**config.mk**
```make
export PLATFORM = ihp-sg13g2
export DESIGN_NAME = fetch_unit
export DESIGN_NICKNAME = d
export VERILOG_FILES = /design/src/rtl/fetch_pkg.sv /design/src/rtl/fetch_buffer.sv /design/src/rtl/fetch_unit.sv
export SDC_FILE = /design/constraint.sdc
export NUM_CORES = 1
export LEC_CHECK = 0
export CORE_ASPECT_RATIO = 0.5
export CORE_UTILIZATION = 35
export CTS_BUF_LIST = sg13g2_buf_2
export DETAILED_ROUTE_END_ITERATION = 10
export DONT_BUFFER_PORTS = 1
export GPL_ROUTABILITY_DRIVEN = 0
export HOLD_SLACK_MARGIN = 0.02
export PLACE_DENSITY = 0.49
export SETUP_SLACK_MARGIN = 0.2
export SLEW_MARGIN = 30
export SYNTH_ARGS = -nofsm -noshare
export SYNTH_HDL_FRONTEND = slang
export SYNTH_SLANG_ARGS = --single-unit
```
**constraint.sdc**
```tcl
create_clock -name clk -period 1.7 [get_ports clk]
set_input_delay 0.34 -clock clk [delete_from_list [all_inputs] [get_ports clk]]
set_output_delay 0.34 -clock clk [all_outputs]
set_load 0.02 [all_outputs]
```
**src/rtl/fetch_pkg.sv**
```systemverilog
// -----------------------------------------------------------------------------
// fetch_pkg
//   Shared definitions for the RV32 instruction fetch stage:
//     NOP_INSTR         - instruction substituted for faulted fetches
//     DEF_RESET_PC      - default first fetch address after reset
//     DEF_IMEM_BASE     - default byte base of the instruction memory window
//     DEF_IMEM_WORDS    - default window size in 32-bit words
//     fetch_state_e     - fetch FSM states (RUN / HALT)
//     fetch_entry_t     - one decode-queue entry {instr, pc, fault}
//     fetch_addr_legal  - alignment + window check for a fetch address
// -----------------------------------------------------------------------------
package fetch_pkg;

    localparam logic [31:0] NOP_INSTR      = 32'h0000_0013;
    localparam logic [31:0] DEF_RESET_PC   = 32'h0100_0000;
    localparam logic [31:0] DEF_IMEM_BASE  = 32'h0100_0000;
    localparam int unsigned DEF_IMEM_WORDS = 1024;

    typedef enum logic {
        RUN  = 1'b0,
        HALT = 1'b1
    } fetch_state_e;

    typedef struct packed {
        logic [31:0] instr;
        logic [31:0] pc;
        logic        fault;
    } fetch_entry_t;

    // Word aligned and inside [base, base + 4*words). The unsigned subtract
    // makes addresses below the base wrap to huge offsets, so one compare
    // covers both ends of the window.
    function automatic logic fetch_addr_legal(input logic [31:0] addr,
                                              input logic [31:0] base,
                                              input int unsigned words);
        logic [31:0] offset;
        offset = addr - base;
        return (addr[1:0] == 2'b00) && (offset < (words << 2));
    endfunction

endpackage

```
**src/rtl/fetch_buffer.sv**
```systemverilog
// -----------------------------------------------------------------------------
// fetch_buffer
//   Two-entry in-order queue between instruction fetch and decode. The head
//   entry lives in a fixed register so decode sees registered outputs.
//   Two push ports are provided because a memory response and a fault entry
//   can be appended on the same edge; port a is always the older entry.
//
//   Ports
//     clk, rst_n        - clock, asynchronous active-low reset
//     flush             - discard every stored entry (pushes still land)
//     pop               - head consumed this cycle (ignored when empty)
//     push_a, entry_a   - append older entry
//     push_b, entry_b   - append younger entry (after entry_a if both)
//     head              - current head entry
//     count             - number of valid entries (0..2)
// -----------------------------------------------------------------------------
module fetch_buffer
    import fetch_pkg::*;
(
    input  logic         clk,
    input  logic         rst_n,
    input  logic         flush,
    input  logic         pop,
    input  logic         push_a,
    input  fetch_entry_t entry_a,
    input  logic         push_b,
    input  fetch_entry_t entry_b,
    output fetch_entry_t head,
    output logic [1:0]   count
);

    fetch_entry_t slot_q [2];
    fetch_entry_t slot_d [2];
    logic [1:0]   count_q;
    logic [1:0]   count_d;

    // Survivors (after flush or pop) are compacted toward slot 0, then the
    // pushes are appended in age order. The producer guarantees the total
    // never exceeds two; the bound checks only keep the indexing safe.
    always_comb begin
        // NOTE: every variable gets a default at the top of the block so no
        // path leaves it unassigned, which is what would infer a latch.
        slot_d  = slot_q;
        count_d = count_q;

        if (flush) begin
            count_d = 2'd0;
        end else if (pop && (count_q != 2'd0)) begin
            slot_d[0] = slot_q[1];
            count_d   = count_q - 2'd1;
        end

        if (push_a && (count_d < 2'd2)) begin
            slot_d[count_d[0]] = entry_a;
            count_d            = count_d + 2'd1;
        end

        if (push_b && (count_d < 2'd2)) begin
            slot_d[count_d[0]] = entry_b;
            count_d            = count_d + 2'd1;
        end
    end

    // NOTE: the storage is reset too, not just the count, because the head
    // slot drives decode directly and must read as zero during reset.
    always_ff @(posedge clk or negedge rst_n) begin
        if (!rst_n) begin
            slot_q[0] <= '0;
            slot_q[1] <= '0;
            count_q   <= 2'd0;
        end else begin
            // NOTE: non-blocking assignments for all state so every register
            // samples the pre-edge values regardless of statement order.
            slot_q[0] <= slot_d[0];
            slot_q[1] <= slot_d[1];
            count_q   <= count_d;
        end
    end

    assign head  = slot_q[0];
    assign count = count_q;

endmodule

```
**src/rtl/fetch_unit.sv**
```systemverilog
// -----------------------------------------------------------------------------
// fetch_unit
//   Instruction fetch stage of the RV32 core. Owns the PC, issues word reads
//   to a one-cycle-latency synchronous instruction memory and queues the
//   returned instructions (with their PC) for decode in a 2-entry buffer.
//   Redirects from execute flush the queue and restart fetch at the target;
//   misaligned or out-of-window fetches produce a single fault entry (NOP)
//   and halt fetching until the next redirect.
//
//   Parameters
//     RESET_PC    - first fetch address after reset
//     IMEM_BASE   - byte base of the instruction memory window
//     IMEM_WORDS  - window size in 32-bit words
//
//   Ports
//     clk, rst_n                  - clock, asynchronous active-low reset
//     imem_rd, imem_addr          - read strobe and byte address to memory
//     imem_instr                  - read data, valid the cycle after imem_rd
//     redirect_valid, redirect_pc - one-cycle control-flow redirect
//     id_valid, id_ready          - decode handshake on the queue head
//     id_instr, id_pc, id_fault   - queue head contents
// -----------------------------------------------------------------------------
module fetch_unit
    import fetch_pkg::*;
#(
    parameter logic [31:0] RESET_PC   = DEF_RESET_PC,
    parameter logic [31:0] IMEM_BASE  = DEF_IMEM_BASE,
    parameter int unsigned IMEM_WORDS = DEF_IMEM_WORDS
)(
    input  logic        clk,
    input  logic        rst_n,
    output logic        imem_rd,
    output logic [31:0] imem_addr,
    input  logic [31:0] imem_instr,
    input  logic        redirect_valid,
    input  logic [31:0] redirect_pc,
    output logic        id_valid,
    input  logic        id_ready,
    output logic [31:0] id_instr,
    output logic [31:0] id_pc,
    output logic        id_fault
);

    // ---------------------------------------------------------------------
    // State
    // ---------------------------------------------------------------------
    fetch_state_e state_q, state_d;
    logic [31:0]  pc_q, pc_d;
    logic [31:0]  req_pc_q, req_pc_d;   // PC of the read now in flight
    logic         inflight_q, inflight_d;

    // ---------------------------------------------------------------------
    // Queue interface
    // ---------------------------------------------------------------------
    fetch_entry_t head;
    logic [1:0]   count;
    logic         pop;
    logic         push_rsp;
    logic         push_fault;
    fetch_entry_t rsp_entry;
    fetch_entry_t fault_entry;

    // ---------------------------------------------------------------------
    // Fetch decision
    // ---------------------------------------------------------------------
    logic [31:0]  fa;
    logic         fa_legal;
    logic [2:0]   slots;
    logic         credit;
    logic         act;
    logic         issue;
    logic         fault;

    assign id_valid = (count != 2'd0);
    assign pop      = id_valid && id_ready;

    always_comb begin
        fa       = redirect_valid ? redirect_pc : pc_q;
        fa_legal = fetch_addr_legal(fa, IMEM_BASE, IMEM_WORDS);

        // Entries that will occupy the queue once everything already owed
        // (stored + in flight) has landed, net of this cycle's pop. A
        // redirect discards all of that, so it always has room.
        slots  = {1'b0, count} + {2'b00, inflight_q} - {2'b00, pop};
        credit = redirect_valid || (slots < 3'd2);

        // Reset gates the strobe so memory sees no read while rst_n is low.
        act   = rst_n && credit && (redirect_valid || (state_q == RUN));
        issue = act && fa_legal;
        fault = act && !fa_legal;
    end

    // Next-state logic: PC, in-flight tracking and the RUN/HALT FSM.
    always_comb begin
        pc_d       = pc_q;
        req_pc_d   = req_pc_q;
        inflight_d = 1'b0;
        state_d    = state_q;

        if (issue) begin
            pc_d       = fa + 32'd4;
            req_pc_d   = fa;
            inflight_d = 1'b1;
            state_d    = RUN;
        end else if (fault) begin
            state_d    = HALT;
        end
    end

    always_ff @(posedge clk or negedge rst_n) begin
        if (!rst_n) begin
            state_q    <= RUN;
            pc_q       <= RESET_PC;
            req_pc_q   <= RESET_PC;
            inflight_q <= 1'b0;
        end else begin
            state_q    <= state_d;
            pc_q       <= pc_d;
            req_pc_q   <= req_pc_d;
            inflight_q <= inflight_d;
        end
    end

    // ---------------------------------------------------------------------
    // Queue writes. A response landing in a redirect cycle belongs to the
    // abandoned path and is dropped; a fault entry is younger than any
    // response arriving in the same cycle, hence port b.
    // ---------------------------------------------------------------------
    assign push_rsp    = inflight_q && !redirect_valid;
    assign rsp_entry   = '{instr: imem_instr, pc: req_pc_q, fault: 1'b0};
    assign push_fault  = fault;
    assign fault_entry = '{instr: NOP_INSTR, pc: fa, fault: 1'b1};

    fetch_buffer u_buffer (
        .clk     (clk),
        .rst_n   (rst_n),
        .flush   (redirect_valid),
        .pop     (pop),
        .push_a  (push_rsp),
        .entry_a (rsp_entry),
        .push_b  (push_fault),
        .entry_b (fault_entry),
        .head    (head),
        .count   (count)
    );

    // ---------------------------------------------------------------------
    // Outputs
    // ---------------------------------------------------------------------
    assign imem_rd   = issue;
    assign imem_addr = rst_n ? fa : RESET_PC;
    assign id_instr  = head.instr;
    assign id_pc     = head.pc;
    assign id_fault  = head.fault;

endmodule

```
==> results.yml, run 1 <==
worst_setup_path:
  critical_path.most_common_cell: "buf_1"
  arrival_ps: 2250
  reg2reg_to: "u_buffer.slot_q[38]$_DFF_PN0_"
  cp.required_ps: 2080
  endpoint_kind: "flop"
  worstSetupPathType: "flop to flop"
  startpoint_type: "flop"
  critPathMaxFanout: 7
  max_stage_delay_ps: 210
  critical_path.cell_chain: "nor4_2 -> buf_2 -> nand3_1 -> nand2_2 -> buf_1 -> buf_1 -> buf_1 -> buf_1 -> buf_1 -> buf_2 -> buf_2 -> buf_2 -> and3_2 -> buf_8 -> nor2_2 -> buf_8 -> buf_16 -> a21oi_2"
  ff2ff_path_depth: 18
  r2r_slack_ps: -180
  rr_startpoint: "pc_q[22]$_DFFE_PN0P_"
  cp_slowest_cell: "dfrbpq_2"
run_status:
  status: "finished, violations left"
  violations: "negative hold slack, max-fanout violations, negative setup slack"
synthesis:
  ys_types: 32
  seq_area_frac_synth_pct: 52.85
  syn_area_um2: 18170
  netlist.top_cell.by_area: "dfrbpq_1"
  synth_comb_area_leader: "simple AND/OR/NAND/NOR gates"
  syn_inst: 1076
  synth_simple_gate_area_share_pct: 20.57
  netlist_top_cells_area: "dfrbpq_1 (53%), mux2_1 (10%), nor2_1 (6.9%), buf_1 (4.9%), nand2_1 (4.1%)"
  synth_nets: 1144
  synthMuxAreaShare_pct: 10.49
  ys.warnings.count: 1
  yosys.area.top_type_share_pct: 52.85
  synth_compound_area_share_pct: 7.418
  ys_ff_latch: 196
  syn_area_per_cell_um2: 16.89
  synthXorXnorAreaFrac_pct: 0.6391
job:
  cap_violations: 0
global_routing:
  grt-ovfl-total: 0
  grt_pass1_wl_um: 60470
  antenna_found_initial: 0
  gr-usage-all-layers_pct: 7.445
  grt_max_degree: 194
  grt_pass1_vias: 7995
cells_and_area:
  nets: 1311
  diodes: 0
  drive_gt1_share_pct: 22.81
  fillers: 3094
  final_common_cell: "dfrbpq_1"
  area_growth_pct: 18.17
  fin_area_um2: 21470
  final_cell_mix: "dfrbpq_1 (174), nor2_1 (161), buf_1 (118)"
route:
  dr.pass1.iters: 4
  drt.antenna.violating_nets: 0
  wl_um: 41610
  via_count: 7814
  maxUsedRoutingLayer: "Metal4"
  vias_per_cell: 6.276
  drc_errors: 0
  wl_per_cell_um: 33.42
  routed-wl-metal3_um: 17570
  wl_metal4_um: 592
  drt_iter0_markers: 348
  routedLengthmetal2_um: 23440
floorplanning:
  core-area_um2: 51060
  dieArea_um2: 70050
  io_pins: 167
  die_x_um: 357.2
  fp.dieH_um: 196.1
  num_tap_cells: 0
  num_rows: 42
  initial_core_util_pct: 35.59
timing:
  hold_ws_ps: -14.79
  finalMaxSlewViolations: 0
  skew_ps: 16.80
  fmax_mhz: 532.6
  slew_headroom_pct: 86.38
  period_minus_slack_ps: 1878
  setup_slack_ps: -177.7
  worst-slew-pin-transition_ps: 341.4
  drv_fanout: 1
  finalSetupViolations: 158
  period_share_pct: 110.5
  rsz0062_at_grt: "true"
  hold_viol: 7
clock_tree:
  cts.clk_slew.worst_paths_ps: 70
  cts_root_buf: "buf_2"
  numCtsBuffers: 49
  cts_tree: "done"
  worstSkewPairLatency_ps: 500
  clock_path_buffers: 3
  clock-sinks: 196
  htreeDepth: 5
power:
  comb_power_share_pct: 10.7
  p_switching_mw: 1.876
  seqPwrFrac_pct: 71.9
  swShare_pct: 19.19
  p_leak_nw: 1983
  power.density_nw_per_um2: 455.1
  power_frac_clock_pct: 17.4
  worst_ir_drop_vdd_v: 0.01005
  power.internal_mw: 7.895
place:
  place_area_um2: 18340
  dp_hpwl_um: 28440
  preCtsSetupSlack_ps: -81.96
  io_buffers: 0
hold_path:
  hold_class: "input port to asynchronous set/reset pin"
## worst max-delay path by stage
stage                               from                       endpoint
floorplan                 redirect_valid    u_buffer.head[12]$_DFF_PN0_
global route        pc_q[22]$_DFFE_PN0P_  u_buffer.slot_q[59]$_DFF_PN0_
CTS                 pc_q[22]$_DFFE_PN0P_                        imem_rd
global placement          redirect_valid       req_pc_q[10]$_DFFE_PN0P_
finish              pc_q[22]$_DFFE_PN0P_  u_buffer.slot_q[38]$_DFF_PN0_
detailed placement        redirect_valid    u_buffer.head[53]$_DFF_PN0_
## what timing repair did
action / CTS / global route
hold buffers: 34 / 9
setup buffers: 29 / 47
pin swaps: 33 / 41
endpoints found under the hold margin: 90 / 8
endpoints found under the setup margin: 39 / 227
resized for setup: 74 / 162
## power groups by stage
stage	Sequential [mW]	Combinational, mW	Clock, mW
final	7.03	1.05	1.70
after global routing	7.06	1.15	1.90
after detailed placement	7.17	0.789	0
after floorplan	6.92	0.869	0
after CTS	7.04	0.903	1.71
after global placement	7.17	0.780	0
## worst max-delay path, delay by kind of cell (launching register included)
family | cells | cell delay (ps)
AND/OR/NAND/NOR | 5 | 530
flip-flops | 1 | 210
AO/OA/AOI/OAI | 1 | 60
buffers and inverters | 12 | 960
## metrics by stage
step                      utilization, %  setup TNS (ps)  hold WS [ps]  total power, mW  std cells
after floorplan                        -               0         254.1            7.792       1076
after global placement             35.92           -4642         265.7            7.950       1069
after detailed placement           35.92           -2643         265.9            7.961       1069
after CTS                          39.11           -7148         23.76            9.657       1185
after global routing               42.05          -41070         21.49            10.11       1245
final                              42.05          -21090        -14.79            9.772       1245
## final cells by class
cell class	instances	area, um^2	area share [%]
multi-input combinational	705	7604	35.41
sequential	196	9642	44.90
clock inverter	4	21.77	0.1014
clock buffer	49	444.5	2.070
timing repair buffer	262	3549	16.53
inverter	29	210.5	0.9802
## logic make-up (layout without fill, tap and decap cells)
group                  count (synthesis)  after routing
AO/OA/AOI/OAI                        133            133
XOR/XNOR                               8              8
buffers and inverters                175            344
flip-flops                           196            196
multiplexers                         105            105
AND/OR/NAND/NOR                      459            459
## cell usage after synthesis, drive strengths merged
library cell,instances
dfrbpq,196
nor2,172
buf,146
mux2,105
nand2,103
and2,62
nor3,62
o21ai,53
a21oi,40
inv,29
a21o,27
nand3,19
a22oi,9
nor2b,7
nand2b,6
nor4,6
nand4,5
or2,5
a221oi,4
nand3b,4
xnor2,4
xor2,4
or3,3
and3,2
and4,2
or4,1
## metal layers
layer   global-route usage [%]  vias up
Metal4                       0        0
Metal2                   18.71     3729
Metal3                   11.73       90
Metal5                       0        -
Metal1                       -     3995
## state kept, by name (all words and copies together) (netlist names)
signal and cells:
state_q 1, inflight_q 1, pc_q 32, req_pc_q 30
u_buffer.head 65, u_buffer.slot_q 65, u_buffer.count 2
(Power assumes the default switching activity.)
==> inputs of run 2 (changes only) <==
- CORE_UTILIZATION: 35 -> 50
- PLACE_DENSITY: 0.49 -> 0.66
- SYNTH_HIERARCHICAL: default -> 1
==> run 2 against run 1 <==
Net effect: the run still ends with negative hold slack, max-fanout violations, negative setup slack unresolved; core utilization rose by 21 points; area after synthesis rose by 7.3%; wire length rose by 1.6%; maximum frequency rose by 9.0%; setup slack improved by 150 ps; synthesized cell count rose by 10%; critical path depth fell by 14; cell count rose by 13%; critical path type is now flop to primary output; largest cell class unchanged; largest power group unchanged.
==> results.yml, run 2 <==
cells_and_area:
  final_common_cell: "dfrbpq_1"
  fillers: 1801
  fin_util_pct: 63.24
  regArea_um2: 9625
  diodes: 0
  area_growth_pct: 23.05
  nets: 1473
  drive_gt1_share_pct: 30.85
  multi_input_area_um2: 8237
  final_cell_mix: "dfrbpq_1 (183), a22oi_1 (134), o21ai_1 (86), buf_2 (86), buf_1 (85)"
synthesis:
  ys_types: 32
  seq_area_frac_synth_pct: 49.24
  syn_area_um2: 19500
  yosys-top-cells-count: "dfrbpq_1 (196), nand2_1 (152), a22oi_1 (134), buf_1 (89), o21ai_1 (86)"
  syn_inst: 1188
  yosys.area.top_type_share_pct: 49.24
  ys.flop_type: "dfrbpq_1"
  syn_area_per_cell_um2: 16.42
  ys.warnings.count: 4
  ys_ff_latch: 196
  netlist_top_cells_area: "dfrbpq_1 (49%), a22oi_1 (7.5%), nand2_1 (5.7%), a21o_1 (4.3%), o21ai_1 (4.0%)"
  netlist.top_cell.by_area: "dfrbpq_1"
  yosysMostFrequentCell: "dfrbpq_1"
global_routing:
  grt_pass1_vias: 9014
  grt-ovfl-total: 0
  gr-usage-all-layers_pct: 9.747
  antenna_found_initial: 0
  grt_pass1_wl_um: 63450
  grt_max_degree: 229
timing:
  drv_fanout: 1
  hold_ws_ps: -9.684
  finalMaxSlewViolations: 0
  period_minus_slack_ps: 1723
  worst-slew-pin-transition_ps: 307.6
  finalSetupViolations: 3
  fmax_mhz: 580.3
  setup_slack_ps: -23.33
  rsz0062_at_grt: "true"
  slew_headroom_pct: 87.73
  period_share_pct: 101.4
  skew_ps: 33.66
  hold_viol: 2
clock_tree:
  cts_tree: "done"
  cts.clk_slew.worst_paths_ps: 70
  worstSkewPairLatency_ps: 500
  numCtsBuffers: 49
  cts_root_buf: "buf_2"
  clock_path_buffers: 3
  htreeDepth: 5
  clock-sinks: 196
route:
  vias_per_cell: 6.355
  drt_iter0_markers: 515
  wl_um: 42290
  drt.antenna.violating_nets: 0
  wl_per_cell_um: 30.06
  dr.pass1.iters: 5
  wl_metal4_um: 1210
  routedLengthmetal2_um: 23580
  via_count: 8942
  drc_errors: 0
  routed-wl-metal3_um: 17490
power:
  worst_ir_drop_vdd_v: 0.005526
  p_leak_nw: 1083
  power.density_nw_per_um2: 451.7
job:
  cap_violations: 0
floorplanning:
  fp.dieH_um: 174.7
  initial_core_util_pct: 51.40
  num_tap_cells: 0
  num_rows: 36
  die_x_um: 314.3
  core-area_um2: 37950
  dieArea_um2: 54900
  io_pins: 167
worst_setup_path:
  arrival_ps: 1380
  worstSetupStartpoint: "pc_q[22]$_DFFE_PN0P_"
  rr_startpoint: "pc_q[22]$_DFFE_PN0P_"
  cp_slowest_cell: "or4_1"
  startpoint_type: "flop"
  worstPathBufferInverterCount: 1
  endpoint_kind: "primary output"
  critical_path.cell_chain: "mux2_1 -> or4_1 -> or4_1 -> inv_4"
  path_delay_family: "simple AND/OR/NAND/NOR gates"
  critical_path.most_common_cell: "or4_1"
  cp.required_ps: 1360
  worstSetupPathType: "flop to primary output"
  critPathMaxFanout: 2
  max_stage_delay_ps: 260
place:
  preCtsSetupSlack_ps: -147.3
  io_buffers: 0
  dp_hpwl_um: 28630
run_status:
  status: "finished, violations left"
  violations: "negative hold slack, max-fanout violations, negative setup slack"
hold_path:
  hold_class: "input port to asynchronous set/reset pin"
run 2: cell types whose count changed in the layout (fill, tap and decap cells not counted), moves of 26 or more:
cell / change
tielo: +60
o21ai_1: +33
mux2_1: -75
a21o_1: +39
nor3_1: -29
a21oi_2: +42
inv_1: +53
buf_16: +29
nor2_1: -110
nor3_2: -26
a22oi_1: +125
buf_1: -33
nand2_2: +67
run 2: cell families after synthesis:
| group | synth area share, % |
|---|---|
| XOR/XNOR | 0.5211 |
| buffers and inverters | 11.58 |
| flip-flops | 49.24 |
| multiplexers | 3.629 |
| AO/OA/AOI/OAI | 20.74 |
| other | 0.07444 |
| AND/OR/NAND/NOR | 14.21 |
run 2: final timing paths:
kind | endpoint | slack (ps) | cells past startpoint
max | imem_rd | -20 | 4
max in group asynchronous | u_buffer/head[51]$_DFF_PN0_ | 1480 | 0
min | u_buffer/head[14]$_DFF_PN0_ | -10 | 0
min in group clk | pc_q[4]$_DFFE_PN0P_ | 90 | 2
min reg2reg | pc_q[26]$_DFFE_PN0P_ | 290 | 1
max reg2reg | u_buffer/head[24]$_DFF_PN0_ | -10 | 13
run 2: worst reg2reg max path: cells and delay by family (launching register included):
family / cells / stage delay (ps)
AO/OA/AOI/OAI: 1 / 50
flip-flops: 1 / 210
buffers and inverters: 5 / 470
AND/OR/NAND/NOR: 5 / 550
multiplexers: 2 / 330
run 2: layout make-up:
type / instances / area share, %
clock inverter: 4 / 0.09072
sequential: 196 / 40.10
clock buffer: 49 / 1.852
inverter: 80 / 1.875
tie: 68 / 2.056
multi-input combinational: 753 / 34.32
timing repair buffer: 257 / 19.70
run 2: routing by layer:
layer | vias up | share of wire [%] | GRT usage, %
Metal5 | - | 0.014 | 0
Metal4 | 3 | 2.9 | 0.2030
Metal3 | 228 | 41 | 14.82
Metal2 | 4228 | 56 | 25.00
Metal1 | 4483 | - | -
run 2: metrics by stage:
step                      std cells  power, mW  setup TNS [ps]  hold WS [ps]  instance area, um^2
after global routing           1407      11.24           -3175         25.93                24000
after CTS                      1366      10.73          -4.969       0.01771                22740
after global placement         1249      8.823           -2933         265.2                20070
after detailed placement       1249      8.876           -9029         267.3                20070
final                          1407      10.84          -35.32        -9.684                24000
after floorplan                1254      8.638               0         254.1                20310
run 2: power breakdown:
group	internal, mW	switching (mW)
registers	7.16	0.572
clock network	0.581	1.08
logic	0.839	0.610
run 2: what timing repair did:
| action | CTS | global route |
|---|---|---|
| pin swaps | 98 | 59 |
| hold buffers | 32 | 2 |
| endpoints found under the hold margin | 33 | 3 |
| setup buffers | 32 | 39 |
| setup endpoints to repair | 136 | 208 |
| resized for setup | 206 | 145 |
==> inputs of run 3 (changes only) <==
- TNS_END_PERCENT: default -> 10
==> run 3 against run 2 <==
Net effect: the flow still finishes with violations (negative hold slack, max-fanout violations, negative setup slack); core utilization decreased by 4.3 points; clock power about the same; critical path depth increased by 1; cell count decreased by 1.4%; die area unchanged; register-to-register slack improved by 90 ps; wire length decreased by 1.7%; critical path type unchanged; first-iteration DRC count increased by 24%; critical endpoint unchanged; clock-buffer cell count unchanged.
==> results.yml, run 3 (synthesized netlist as in run 2, its figures left out) <==
cells_and_area:
  area_growth_pct: 14.60
  fillers: 1949
  diodes: 0
  fin_area_um2: 22350
  multi_input_area_um2: 7856
  final_cell_mix: "dfrbpq_1 (182), nand2_1 (145), a22oi_1 (134)"
  final_common_cell: "dfrbpq_1"
  instances_no_fill: 1387
  regArea_um2: 9627
  nets: 1453
  drive_gt1_share_pct: 21.27
floorplanning:
  core-area_um2: 37950
  fp.dieH_um: 174.7
  die_x_um: 314.3
  io_pins: 167
  num_tap_cells: 0
  dieArea_um2: 54900
  num_rows: 36
  initial_core_util_pct: 51.40
timing:
  finalMaxSlewViolations: 0
  period_share_pct: 101.1
  skew_ps: 24.83
  slew_headroom_pct: 89.62
  fmax_mhz: 581.9
  setup_slack_ps: -18.64
  worst-slew-pin-transition_ps: 260.3
  hold_viol: 4
  finalSetupViolations: 1
  drv_fanout: 1
  rsz0062_at_grt: "true"
  hold_ws_ps: -23.74
  period_minus_slack_ps: 1719
worst_setup_path:
  r2r_slack_ps: 80
  path_delay_family: "simple AND/OR/NAND/NOR gates"
  arrival_ps: 1380
  reg2reg_to: "u_buffer/head[35]$_DFF_PN0_"
  rr_startpoint: "pc_q[24]$_DFFE_PN1P_"
  critical_path.cell_chain: "nor4_2 -> mux2_1 -> nand2_1 -> or4_1 -> inv_4"
  cp_slowest_cell: "or4_1"
  worstSetupPathType: "flop to primary output"
  ff2ff_path_depth: 13
  startpoint_type: "flop"
  max_stage_delay_ps: 260
  worstPathBufferInverterCount: 1
  cp.required_ps: 1360
  critPathMaxFanout: 3
  endpoint_kind: "primary output"
route:
  wl_per_cell_um: 29.97
  drc_errors: 0
  drt_iter0_markers: 641
  vias_per_cell: 6.398
  wl_um: 41570
  drt.antenna.violating_nets: 0
  via_count: 8874
  dr.pass1.iters: 5
clock_tree:
  clock_path_buffers: 3
  cts_tree: "done"
  htreeDepth: 5
  worstSkewPairLatency_ps: 500
  clock-sinks: 196
  cts_root_buf: "buf_2"
  numCtsBuffers: 49
  cts.clk_slew.worst_paths_ps: 70
run_status:
  violations: "negative hold slack, max-fanout violations, negative setup slack"
  status: "finished, violations left"
global_routing:
  grt_pass1_wl_um: 63440
  gr-usage-all-layers_pct: 9.790
  grt-ovfl-total: 0
  grt_pass1_vias: 8943
  grt_max_degree: 229
  antenna_found_initial: 0
job:
  cap_violations: 0
place:
  dp.cells: 1257
  preCtsSetupSlack_ps: -115.0
  place_area_um2: 19990
  dp_hpwl_um: 29110
  io_buffers: 0
hold_path:
  hold_class: "input port to asynchronous set/reset pin"
power:
  p_leak_nw: 1136
  worst_ir_drop_vdd_v: 0.01572
  power.density_nw_per_um2: 475.4
[run 3: report_power, final]
group          switching, mW  internal [mW]
combinational          0.565          0.688
clock                   1.08          0.581
sequential             0.548           7.16
total                   2.19           8.43
[run 3: stage by stage]
stage | TNS (ps) | power [mW] | utilization (%)
2_1_floorplan | 0 | 8.627 | -
3_3_place_gp | -4964 | 8.802 | 52.66
3_5_place_dp | -7128 | 8.854 | 52.66
4_1_cts | -28.40 | 10.61 | 58.08
5_1_grt | -205.2 | 11.02 | 58.90
6_report | -18.64 | 10.63 | 58.90
[run 3: worst max-delay path by stage]
stage	slack, ps	endpoint	start	depth (start not counted)
finish	-20	imem_rd	pc_q[17]$_DFFE_PN0P_	5
detailed placement	-120	u_buffer/head[53]$_DFF_PN0_	redirect_valid	11
global route	-170	imem_rd	u_buffer/count[0]$_DFF_PN0_	6
global placement	-80	u_buffer/head[7]$_DFF_PN0_	redirect_valid	12
floorplan	150	u_buffer/head[13]$_DFF_PN0_	redirect_valid	11
CTS	-30	imem_rd	pc_q[15]$_DFFE_PN0P_	5
[run 3: timing repair]
item | CTS | global route
hold endpoints to repair | 33 | 6
setup endpoints to repair | 130 | 181
setup buffers | 27 | 11
gates resized for setup | 113 | 50
hold buffers | 33 | 6
pin swaps | 106 | 29
[run 3: metal layers]
layer   up-vias  wire length [um]  track usage [%]
Metal5        -                 0                0
Metal4        0              1428           0.1250
Metal3      250             17560            15.14
Metal2     4178             22580            24.87
Metal1     4446                 -                -
[run 3: cell type report]
cell class,instances,share of cell area (%)
Clock buffer,49,1.989
Tie cell,68,2.208
Clock inverter,4,0.09740
Timing Repair Buffer,237,15.45
Sequential cell,196,43.07
Multi-Input combinational cell,753,35.15
Inverter,80,2.037
